## config.mk

```make
export PLATFORM = asap7
export DESIGN_NAME = queue_display_ctrl
export DESIGN_NICKNAME = d
export VERILOG_FILES = /design/src/rtl/queue_display_ctrl.sv
export SDC_FILE = /design/constraint.sdc
export NUM_CORES = 1
export LEC_CHECK = 0
export BUFFER_PORTS_ARGS = -buffer_cell BUFx2_ASAP7_75t_R
export CAP_MARGIN = 30
export CORE_UTILIZATION = 63
export CORNER = BC
export CTS_BUF_LIST = BUFx8_ASAP7_75t_R
export DETAILED_ROUTE_END_ITERATION = 6
export PLACE_DENSITY = 0.81
export REMOVE_ABC_BUFFERS = 1
export SYNTH_ARGS = -nofsm -noshare
export SYNTH_HDL_FRONTEND = slang
export SYNTH_SLANG_ARGS = --single-unit
```

## constraint.sdc

```tcl
# times in ps, capacitances in fF
create_clock -name clk -period 330 [get_ports clk]
set_input_delay 49.5 -clock clk [delete_from_list [all_inputs] [get_ports clk]]
set_output_delay 49.5 -clock clk [all_outputs]
set_load 5 [all_outputs]
```

## src/rtl/queue_display_ctrl.sv

```systemverilog
// Two-button FIFO demo: debounced push/pop, occupancy count and a scanned hex 7-segment display.
// Build option QUEUE_ERR_FLAG_EN adds a sticky err output for push-when-full / pop-when-empty.
module queue_display_ctrl #(
    parameter int DATA_W    = 4,
    parameter int DEPTH     = 8,
    parameter int DB_CYCLES = 250000,
    parameter int SCAN_DIV  = 50000
) (
    input  logic                    clk,
    input  logic                    reset,
    input  logic                    enable,
    input  logic                    btn_push,
    input  logic                    btn_pop,
    input  logic [DATA_W-1:0]       data_in,
    output logic [DATA_W-1:0]       data_out,
    output logic [$clog2(DEPTH):0]  count,
    output logic                    full,
    output logic                    empty,
`ifdef QUEUE_ERR_FLAG_EN
    output logic                    err,
`endif
    output logic [6:0]              seg,
    output logic [DATA_W/4:0]       an
);
    localparam int PTR_W = $clog2(DEPTH);
    localparam int CNT_W = PTR_W + 1;
    localparam int NIB   = DATA_W / 4;
    localparam int NDIG  = NIB + 1;
    localparam int IDX_W = $clog2(NDIG);
    localparam int DIV_W = $clog2(SCAN_DIV + 1);
    localparam int DB_W  = $clog2(DB_CYCLES + 1);

    function automatic logic [6:0] hex7(input logic [3:0] v);
        case (v)
            4'h0: hex7 = 7'h3F;  4'h1: hex7 = 7'h06;  4'h2: hex7 = 7'h5B;  4'h3: hex7 = 7'h4F;
            4'h4: hex7 = 7'h66;  4'h5: hex7 = 7'h6D;  4'h6: hex7 = 7'h7D;  4'h7: hex7 = 7'h07;
            4'h8: hex7 = 7'h7F;  4'h9: hex7 = 7'h6F;  4'hA: hex7 = 7'h77;  4'hB: hex7 = 7'h7C;
            4'hC: hex7 = 7'h39;  4'hD: hex7 = 7'h5E;  4'hE: hex7 = 7'h79;  default: hex7 = 7'h71;
        endcase
    endfunction

    logic [1:0] btn_raw;
    logic [1:0] pulse;
    assign btn_raw = {btn_pop, btn_push};

    // Synchroniser resets high so a button held through reset is seen as already pressed;
    // arming only after a synced low means that press never produces an action.
    for (genvar b = 0; b < 2; b++) begin : g_db
        logic            sync_p0, sync_p1, level, armed, pls;
        logic [DB_W-1:0] db_cnt;

        always_ff @(posedge clk or posedge reset) begin
            if (reset) begin
                sync_p0 <= 1'b1;
                sync_p1 <= 1'b1;
                level   <= 1'b0;
                armed   <= 1'b0;
                pls     <= 1'b0;
                db_cnt  <= '0;
            end else begin
                sync_p0 <= btn_raw[b];
                sync_p1 <= sync_p0;
                armed   <= armed | ~sync_p1;
                pls     <= 1'b0;
                if (sync_p1 == level) begin
                    db_cnt <= '0;
                end else if (db_cnt == DB_W'(DB_CYCLES - 1)) begin
                    db_cnt <= '0;
                    level  <= sync_p1;
                    pls    <= sync_p1 & armed;
                end else begin
                    db_cnt <= db_cnt + 1'b1;
                end
            end
        end

        assign pulse[b] = pls;
    end

    logic [DATA_W-1:0] mem [DEPTH];
    logic [PTR_W-1:0]  wr_ptr, rd_ptr;
    logic              push_act, pop_act, do_push, do_pop;

    assign push_act = pulse[0] & enable;
    assign pop_act  = pulse[1] & enable;
    assign do_pop   = pop_act & ~empty;
    // A push is allowed into a full queue only when a pop frees the slot in the same cycle.
    assign do_push  = push_act & (~full | do_pop);

    always_ff @(posedge clk) begin
        if (do_push) mem[wr_ptr] <= data_in;
    end

    always_ff @(posedge clk or posedge reset) begin
        if (reset) begin
            wr_ptr <= '0;
            rd_ptr <= '0;
            count  <= '0;
        end else begin
            if (do_push) wr_ptr <= (wr_ptr == PTR_W'(DEPTH - 1)) ? '0 : wr_ptr + 1'b1;
            if (do_pop)  rd_ptr <= (rd_ptr == PTR_W'(DEPTH - 1)) ? '0 : rd_ptr + 1'b1;
            count <= count + CNT_W'(do_push) - CNT_W'(do_pop);
        end
    end

    assign full     = (count == CNT_W'(DEPTH));
    assign empty    = (count == '0);
    assign data_out = empty ? '0 : mem[rd_ptr];

`ifdef QUEUE_ERR_FLAG_EN
    always_ff @(posedge clk or posedge reset) begin
        if (reset)
            err <= 1'b0;
        else if ((push_act & ~pop_act & full) | (pop_act & ~push_act & empty))
            err <= 1'b1;
    end
`endif

    logic [IDX_W-1:0]  scan_idx, idx_nxt;
    logic [DIV_W-1:0]  div_cnt, div_nxt;
    logic [DATA_W-1:0] shifted;

    always_ff @(posedge clk or posedge reset) begin
        if (reset) begin
            scan_idx <= '0;
            div_cnt  <= '0;
        end else begin
            scan_idx <= idx_nxt;
            div_cnt  <= div_nxt;
        end
    end

    always_comb begin
        div_nxt = div_cnt + 1'b1;
        idx_nxt = scan_idx;
        if (div_cnt == DIV_W'(SCAN_DIV - 1)) begin
            div_nxt = '0;
            idx_nxt = (scan_idx == IDX_W'(NDIG - 1)) ? '0 : scan_idx + 1'b1;
        end
    end

    // Top digit shows the count; the lower digits show the head entry, blanked when empty.
    always_comb begin
        an           = '0;
        an[scan_idx] = 1'b1;
        shifted      = data_out >> {scan_idx, 2'b00};
        if (scan_idx == IDX_W'(NIB))
            seg = hex7(4'(count));
        else if (empty)
            seg = 7'h00;
        else
            seg = hex7(shifted[3:0]);
    end

endmodule

```

Word level (Yosys, flattened, before mapping)
Memories as Yosys holds them, arrays and structs flattened.
Index checks and enable logic that the tools add are counted.
Widths: inputs -> output; s select.
{"block": "word_totals", "mem_bits_rw": 32, "input_bits": 9, "n_memories": 3, "wordCells": 77, "reg_bits": 73, "mem_bits_ro": 224, "out_inout_bits": 19}
{"memory": "(no name shown)", "words": 16, "width": 7, "rd": 1, "rd_clocked_by_memory_dff": 0, "write_ports": 0, "line_no": "34", "rtl": "case (v)"}
{"memory": "(no name shown)", "words": 16, "width": 7, "rd": 1, "rd_clocked_by_memory_dff": 0, "write_ports": 0, "line_no": "34"}
{"memory": "mem", "words": 8, "width": 4, "rd": 1, "rd_clocked_by_memory_dff": 0, "write_ports": 1, "line_no": "80", "rtl": "logic [DATA_W-1:0] mem [DEPTH];"}
{"block": "op_classes", "eq_ne": 8, "shifts": 1, "n_mux": 19, "magnitude_cmp": 2, "n_reduce_logical": 4, "n_addsub": 8, "n_bitwise": 15}
{"operator": "$mux 18", "n": 4}
{"operator": "$add 18x1->18 const B", "n": 2}
{"operator": "$eq 18x18->1 const B", "n": 2}
{"operator": "$add 16x1->16 const B", "n": 1}
{"operator": "$eq 16x16->1 const B", "n": 1}
{"operator": "$mux 16", "n": 1}
{"operator": "$mux 7", "n": 2}
{"operator": "$mux 1", "n": 8}
{"operator": "$add 3x1->3 const B", "n": 2}
{"operator": "$and 1x1->1", "n": 6}
{"operator": "$eq 3x3->1 const B", "n": 2}
{"operator": "$mux 3", "n": 2}
{"operator": "$not 1->1", "n": 6}
{"operator": "$add 4x1->4", "n": 1}
{"operator": "$eq 4x4->1 const B", "n": 1}
{"operator": "$logic_not 4->1", "n": 1}
{"operator": "$mux 4", "n": 1}
{"operator": "$reduce_and 2->1", "n": 2}
{"operator": "$shr 4x3->4", "n": 1}
{"operator": "$sub 4x1->4", "n": 1}
{"operator": "$or 1x1->1", "n": 3}
{"operator": "$eq 1x1->1", "n": 2}
{"operator": "$lt 1x2->1 const B", "n": 1}
{"operator": "$add 1x1->1 const B", "n": 1}
{"operator": "other kinds (3)", "n": 3}

Logic depth before layout (Yosys ltp)
Gate-level depths: netlist (run 1).
{"block": "logic_depth", "word_depth": 7, "depth_mapped": 10, "ltp_nobuf": 8}

Worst setup path after synthesis (run 1)
Ideal clock, no wire load.
{"block": "synth_timing", "path_kind": "reg-to-output", "from": "register count[1]", "to": "output port seg[3]", "arrival_time_ps": 269.5, "t_required_ps": 280.5, "n_path_buf": 1, "stages_incl_launch_ff": 10, "path_slack_ps": 11.0, "path_cell_list": "DFFASRHQNx1 AND2x2 AND3x1 BUFx2 AO221x1 AO21x1 INVx1 OR3x1 OA211x2 OR3x1"}
{"block": "synth_between", "elab_chain_len": 6, "word_cells_on_any_way": 7, "classes_between": "shift: 1; mux: 3; reduce/logical: 1; memory: 2"}
{"element": "start, declared", "line_no": "16", "rtl": "output logic [$clog2(DEPTH):0] count,"}
{"element": "start signal, assigned", "line_no": "102", "rtl": "count <= count + CNT_W'(do_push) - CNT_W'(do_pop);"}
{"element": "$logic_not 4->1", "line_no": "107", "rtl": "assign empty = (count == '0);"}
{"element": "via empty", "line_no": "18", "rtl": "output logic empty,"}
{"element": "$mux 4", "line_no": "108", "rtl": "assign data_out = empty ? '0 : mem[rd_ptr];"}
{"element": "via data_out[1]", "line_no": "15", "rtl": "output logic [DATA_W-1:0] data_out,"}
{"element": "$shr 4x3->4", "line_no": "146", "rtl": "shifted = data_out >> {scan_idx, 2'b00};"}
{"element": "$mem_v2 16x7"}
{"element": "$mux 7", "line_no": "149", "rtl": "else if (empty)"}
{"element": "$mux 7", "line_no": "147", "rtl": "if (scan_idx == IDX_W'(NIB))"}
{"element": "end, declared", "line_no": "22", "rtl": "output logic [6:0] seg,"}
The timed path passes the listed nets, and every way through them passes these cells.

Final worst setup path (run 1)
{"block": "layout_timing", "from": "register rd_ptr[0]", "to": "output port seg[6]"}
{"block": "layout_between", "elab_chain_len": 6}
{"element": "start, declared", "line_no": "81", "rtl": "logic [PTR_W-1:0] wr_ptr, rd_ptr;"}
{"element": "start signal, assigned", "line_no": "101", "rtl": "if (do_pop) rd_ptr <= (rd_ptr == PTR_W'(DEPTH - 1)) ? '0 : rd_ptr + 1'b1;"}
{"element": "$mem_v2 8x4"}
{"element": "$mux 4", "line_no": "108"}
{"element": "$shr 4x3->4", "line_no": "146"}
{"element": "$mem_v2 16x7"}
{"element": "$mux 7", "line_no": "149"}
{"element": "$mux 7", "line_no": "147"}
Every way passes these cells.

==> results.sh, run 1 <==
export IMPL_drt_iter0_drc=105
export IMPL_fmax_mhz=2980
export IMPL_cts_tree="done"
export IMPL_syn_area_per_cell_sq_um=0.144
export IMPL_worst_skew_pair_late_latency_ps=43
export IMPL_dp_cells=711
export IMPL_finish_instance_area_sq_um=88.5
export IMPL_place_area_sq_um=85.0
export IMPL_hold_buffers=0
export IMPL_most_common_layout_cells="NAND2x1_ASAP7_75t_R (81), DFFASRHQNx1_ASAP7_75t_R (73), TIEHIx1_ASAP7_75t_R (73)"
export IMPL_routedLengthm2_um=488
export IMPL_timing_hold_violations_final=0
export IMPL_postSynth_asyncResetShare_pct=69.5
export IMPL_rows=41
export IMPL_unrepaired_setup_endpoints_after_global_routing="true"
export IMPL_path_clk_slew_ps=14
export IMPL_floorplan_die_area_sq_um=173
export IMPL_largest_family_of_logic_cells_by_synthesized_area="simple AND/OR/NAND/NOR gates"
export IMPL_insertedDiodeCount=0
export IMPL_cts_htree_levels=3
export IMPL_worst_setup_path_type="reg2out"
export IMPL_arrival_ps=286
export IMPL_clk_root_buffer_cell="BUFx8_ASAP7_75t_R"
export IMPL_max_cap_violations=0
export IMPL_num_nets_final=661
export IMPL_layout_min_cycle_time_ps=336
export IMPL_clockBufferDepth=2
export IMPL_vias_in_the_first_global_route=4659
export IMPL_cell_variety_after_synth=36
export IMPL_hold_ws_ps=4.84
export IMPL_tightestPinTransition_ps=181
export IMPL_yosysWarningCount=1
export IMPL_vias_per_cell=6.90
export IMPL_drt_wirelength_per_cell_um=1.72
export IMPL_report_final_slew_viol_count=0
export IMPL_yosysSeqAreaShare_pct=47.2
export IMPL_dr_wl_m3_um=664
export IMPL_area_delta_synth_final_pct=12.8
export IMPL_port_buffers=27
export IMPL_grtUsageTotal_pct=9.10
export IMPL_ir_drop_v=0.00682
export IMPL_core_area_sq_um=123
export IMPL_synth_simple_gate_area_share_pct=28.0
export IMPL_hp_class="in2reg"
export IMPL_finalPower_w=0.000814
export IMPL_worst_path_max_fanout=8
export IMPL_die_width_um=13.2
export IMPL_place_worst_setup_slack_ps=18.3
export IMPL_instances_no_fill=738
export IMPL_final_setup_viol_count=4
export IMPL_synth_xor_area_share_pct=5.11
export IMPL_fp_dieH_um=13.2
export IMPL_route_final_wire_length_um=1270
export IMPL_gp_congestion=0.557
export IMPL_violations="negative setup slack"
export IMPL_filler_instances=592
export IMPL_synth_adder_area_share_pct=0.595
export IMPL_top_layer_used="M5"
export IMPL_compound_cell_area_share_of_the_yosys_netlist_pct=14.7
export IMPL_post_dp_hpwl_um=916
export IMPL_result_of_the_run="complete, but fails checks"
export IMPL_final_period_utilization_pct=102
export IMPL_grt_first_pass_wirelength_um=2110
export IMPL_remaining_drc_errors=0
export IMPL_cp_start_kind="flip-flop"
export IMPL_detailedRoute_firstPassIterationCount=4
export IMPL_tritoncts_num_sinks=105
export IMPL_worstSetupEndpointType="primary output"
export IMPL_synth_ff_latch_count=105
export IMPL_layout_cells_most_common="NAND2x1_ASAP7_75t_R"
export IMPL_detailroute_via_count=5094
export IMPL_layout_drive_gt1_share_pct=32.2
export IMPL_initial_core_utilization_pct=63.7
export IMPL_synth_area_sq_um=78.5
export IMPL_pwr_density_cell_mw_per_mm2=9200
export IMPL_pin_count_of_the_biggest_net_entering_global_routing=53
export IMPL_slew_limit_headroom_pct=43.4
export IMPL_synthesis_instances=545
export IMPL_worstPathRequired_ps=281
export IMPL_fin_worst_skew_ps=2.77
export IMPL_ant_nets=0
export IMPL_gr_total_overflow=0
export IMPL_layout_setup_ws_ps=-5.83
export IMPL_synth_top_flop_cell="DFFASRHQNx1_ASAP7_75t_R"
export IMPL_design_portCount=28
export IMPL_cellLeakagePower_nw=50.2
export IMPL_clock_buffer_count_from_cts=9
export IMPL_m4WireLength_um=91
==> per-layer routing <==
layer | vias up | global-route usage [%]
M1 | 1984 | -
M5 | 0 | 2.87
M7 | - | 0
M2 | 2847 | 21.3
M6 | 0 | 0
M4 | 20 | 1.98
M3 | 243 | 18.5
==> metrics by stage <==
| step | setup TNS [ps] | util [%] |
|---|---|---|
| 4_1_cts | -8.20 | 71.8 |
| 3_3_place_gp | 0 | 69.0 |
| 6_report | -17.8 | 71.9 |
| 2_1_floorplan | -200 | - |
| 5_1_grt | -64.1 | 71.9 |
| 3_5_place_dp | 0 | 69.0 |
==> layout make-up <==
cell class / instances / area [sq um] / share of cell area (%)
clock inverters: 7 / 0.452 / 0.511
flip-flops and latches: 105 / 37.0 / 41.8
tie cells: 73 / 3.19 / 3.61
repair buffers: 46 / 3.88 / 4.38
well taps: 82 / 2.39 / 2.70
multi-input cells: 376 / 38.1 / 43.1
clock buffers: 9 / 1.57 / 1.78
inverters: 40 / 1.88 / 2.13
==> cell usage after synthesis (all sizes together), types with 3 or more instances <==
| library cell | number | area share [%] |
|---|---|---|
| AND2 | 30 | 3.3 |
| AND3 | 41 | 4.6 |
| AND4 | 6 | 0.78 |
| AO21 | 20 | 2.2 |
| AO221 | 4 | 0.74 |
| AO32 | 3 | 0.45 |
| AOI211 | 3 | 0.67 |
| BUF | 23 | 2.2 |
| DFFASRHQN | 73 | 35 |
| DFFHQN | 32 | 12 |
| INV | 40 | 2.2 |
| NAND2 | 83 | 9.3 |
| NOR2 | 9 | 1.0 |
| OA21 | 43 | 5.6 |
| OA211 | 13 | 1.9 |
| OAI21 | 15 | 2.2 |
| OR2 | 18 | 2.1 |
| OR3 | 39 | 4.5 |
| OR4 | 11 | 1.5 |
| OR5 | 3 | 0.45 |
| XNOR2 | 12 | 2.5 |
| XOR2 | 13 | 2.7 |
==> worst max-delay path: stages (launching register included) <==
cell,delay [ps]
DFFASRHQNx1_ASAP7_75t_R,52
BUFx3_ASAP7_75t_R,23
AND2x2_ASAP7_75t_R,17
AO21x1_ASAP7_75t_R,15
AO221x1_ASAP7_75t_R,22
AO21x2_ASAP7_75t_R,22
INVx3_ASAP7_75t_R,11
BUFx4f_ASAP7_75t_R,17
NAND2x1_ASAP7_75t_R,7
OA21x2_ASAP7_75t_R,16
AO32x1_ASAP7_75t_R,22
BUFx3_ASAP7_75t_R,17
==> state kept, by name (all words and copies together), names as in the netlist <==
register      cells
rd_ptr            3
mem              32
g_db.level        2
scan_idx          1
g_db.armed        2
g_db.pls          2
g_db.db_cnt      36
g_db.sync_p1      2
g_db.sync_p0      2
count             4
div_cnt          16
wr_ptr            3
==> worst paths after layout <==
path                              startpoint                 end  slack, ps  cells past startpoint
min in group asynchronous              reset  g_db[0].db_cnt[13]         40                      2
min reg2reg                  g_db[0].sync_p0     g_db[0].sync_p1         32                      1
min                                 btn_push     g_db[0].sync_p0          5                      1
max in group asynchronous              reset   g_db[0].db_cnt[9]        207                      3
max                                rd_ptr[0]              seg[6]         -6                     11
max reg2reg                g_db[1].db_cnt[0]  g_db[1].db_cnt[16]         37                      7
==> kinds of logic after synthesis <==
family | after synthesis
compound gates | 105
other cells | 1
flops | 105
buf+inv | 63
xor+xnor | 25
fa+ha+maj | 3
simple gates | 243
==> power by group <==
group / total, W / switching, W / internal, W
sequential: 0.000370 / 0.00000681 / 0.000363
combinational: 0.000150 / 0.0000847 / 0.0000651
clock: 0.000294 / 0.000161 / 0.000133
==> what timing repair did <==
item                       CTS  global route
resized for setup           17             5
setup buffers               11             0
pin swaps                    1             3
setup endpoints to repair    7             7
Power figures use the tool's default switching activity.
==> run 2, diff against run 1 <==
--- a/config.mk
+++ b/config.mk
@@ -7,6 +7,7 @@
 export LEC_CHECK = 0
 export BUFFER_PORTS_ARGS = -buffer_cell BUFx2_ASAP7_75t_R
 export CAP_MARGIN = 30
+export CORE_ASPECT_RATIO = 1.1
 export CORE_UTILIZATION = 63
 export CORNER = BC
 export CTS_BUF_LIST = BUFx8_ASAP7_75t_R
==> run 2 against run 1 <==
The run still ends with negative setup slack unresolved. Register-to-register slack worse by 6 ps. Clock power grew 4%. First-iteration DRC count shrank 1.9%. Power up 1.8%. Via count is 1.5% higher. Fmax is 0.29% lower. Sequential power about the same. Critical endpoint is now seg[3].
==> results.sh, run 2 (synthesis results as in run 1) <==
export IMPL_hold_ws_ps=4.55
export IMPL_gp_congestion=0.533
export IMPL_floorplan_die_area_sq_um=173
export IMPL_grtUsageTotal_pct=9.27
export IMPL_port_buffers=27
export IMPL_area_delta_synth_final_pct=13.3
export IMPL_filler_instances=576
export IMPL_detailroute_via_count=5168
export IMPL_vias_per_cell=6.96
export IMPL_max_cap_violations=0
export IMPL_clockBufferDepth=2
export IMPL_pwr_density_cell_mw_per_mm2=9320
export IMPL_crit_slowest_cell="DFFASRHQNx1_ASAP7_75t_R"
export IMPL_remaining_drc_errors=0
export IMPL_rows=43
export IMPL_violations="negative setup slack"
export IMPL_gr_total_overflow=0
export IMPL_cts_htree_levels=3
export IMPL_register_to_register_path_depth=7
export IMPL_critical_path_depth=9
export IMPL_drt_iter0_drc=103
export IMPL_worstPathRequired_ps=281
export IMPL_critPathMaxStageDelay_ps=55
export IMPL_vias_in_the_first_global_route=4774
export IMPL_place_area_sq_um=85.1
export IMPL_layout_drive_gt1_share_pct=32.4
export IMPL_path_clk_slew_ps=15
export IMPL_worst_path_dominant_cell_family="compound AO/OA/AOI/OAI gates"
export IMPL_finalPower_w=0.000828
export IMPL_report_final_slew_viol_count=0
export IMPL_critPathBufInv=2
export IMPL_arrival_ps=287
export IMPL_cp_start_kind="flip-flop"
export IMPL_fin_worst_skew_ps=2.96
export IMPL_cellLeakagePower_nw=50.4
export IMPL_tritoncts_num_sinks=105
export IMPL_worstSetupEndpointType="primary output"
export IMPL_ir_drop_v=0.00647
export IMPL_worst_setup_path_type="reg2out"
export IMPL_worst_skew_pair_late_latency_ps=43
export IMPL_post_dp_hpwl_um=906
export IMPL_insertedDiodeCount=0
export IMPL_worst_path_max_fanout=7
export IMPL_register_with_the_most_flip_flops="g_db.db_cnt"
export IMPL_layout_min_cycle_time_ps=337
export IMPL_drt_wirelength_per_cell_um=1.74
export IMPL_final_setup_viol_count=4
export IMPL_pin_count_of_the_biggest_net_entering_global_routing=39
export IMPL_grt_first_pass_wirelength_um=2160
export IMPL_timing_hold_violations_final=0
export IMPL_timing_hold_worst_path_depth=1
export IMPL_hp_class="in2reg"
export IMPL_core_area_sq_um=123
export IMPL_clk_root_buffer_cell="BUFx8_ASAP7_75t_R"
export IMPL_largest_reg_flops=36
export IMPL_hold_buffers=0
export IMPL_route_final_wire_length_um=1290
export IMPL_finish_instance_area_sq_um=88.9
export IMPL_layout_setup_ws_ps=-6.80
export IMPL_fp_dieH_um=13.7
export IMPL_initial_core_utilization_pct=63.8
export IMPL_critical_path_cell_chain="BUFx6f -> AND2x2 -> AO21x1 -> AO221x1 -> AO21x2 -> OR3x1 -> OA211x2 -> OR3x1 -> BUFx3"
export IMPL_cts_tree="done"
export IMPL_most_common_layout_cells="NAND2x1_ASAP7_75t_R (82), DFFASRHQNx1_ASAP7_75t_R (73), TIEHIx1_ASAP7_75t_R (73)"
export IMPL_layout_cells_most_common="NAND2x1_ASAP7_75t_R"
export IMPL_timing_critical_path_mode_cell="OR3x1_ASAP7_75t_R"
export IMPL_fmax_mhz=2970
export IMPL_result_of_the_run="complete, but fails checks"
export IMPL_reg_largest_list="g_db.db_cnt (36), mem (32), div_cnt (16)"
export IMPL_num_nets_final=662
export IMPL_final_period_utilization_pct=102
export IMPL_design_portCount=28
export IMPL_clock_buffer_count_from_cts=9
export IMPL_finalCoreUtilization_pct=72.3
export IMPL_die_width_um=12.6
export IMPL_slew_limit_headroom_pct=58.9
export IMPL_tightestPinTransition_ps=132
export IMPL_unrepaired_setup_endpoints_after_global_routing="true"
export IMPL_ant_nets=0
export IMPL_detailedRoute_firstPassIterationCount=2
==> run 2: what timing repair did <==
action                     CTS  global route
setup buffers                9             1
resized for setup           21             5
gates cloned                 2             1
setup endpoints to repair    7             7
pin swaps                    2             2
==> run 2: where the power goes <==
group          internal (W)  total, W  switching, W  leakage, nW
combinational     0.0000655  0.000151     0.0000854         36.9
clock              0.000135  0.000307      0.000172         1.76
sequential         0.000363  0.000370    0.00000705         11.7
total              0.000564  0.000828      0.000264         50.4
==> run 2: cell type report <==
class	count	area, sq um	share of cell area, %
multi-input cells	376	38.1	42.9
flip-flops and latches	105	37.0	41.6
repair buffers	47	4.01	4.51
tie cells	73	3.19	3.59
well taps	86	2.51	2.82
inverters	40	1.90	2.13
clock buffers	9	1.57	1.77
clock inverters	7	0.554	0.624
==> run 2: layer usage <==
layer | track usage, % | wire, um | up-vias
M1 | - | - | 1986
M2 | 20.2 | 473 | 2896
M3 | 19.8 | 694 | 254
M4 | 2.34 | 92 | 32
M5 | 2.82 | 30 | 0
M6 | 0 | 0 | 0
M7 | 0 | 0 | -
==> run 2: final timing paths <==
path,startpoint,to,slack [ps]
max in group asynchronous,reset,g_db[1].db_cnt[7],216
worst min register to register,g_db[0].sync_p0,g_db[0].sync_p1,30
min in group asynchronous,reset,count[2],31
worst min-delay path,btn_push,g_db[0].sync_p0,5
worst max register to register,g_db[1].db_cnt[0],g_db[1].db_cnt[16],32
worst max-delay path,rd_ptr[0],seg[3],-7
==> run 2: stage by stage <==
step | std cells | TNS [ps] | worst slack [ps]
after floorplan | 594 | -200 | -44.1
after global placement | 714 | 0 | 23.3
after detailed placement | 714 | 0 | 18.2
after CTS | 741 | -11.4 | -3.99
after global routing | 743 | -61.4 | -15.9
final | 743 | -17.8 | -6.80
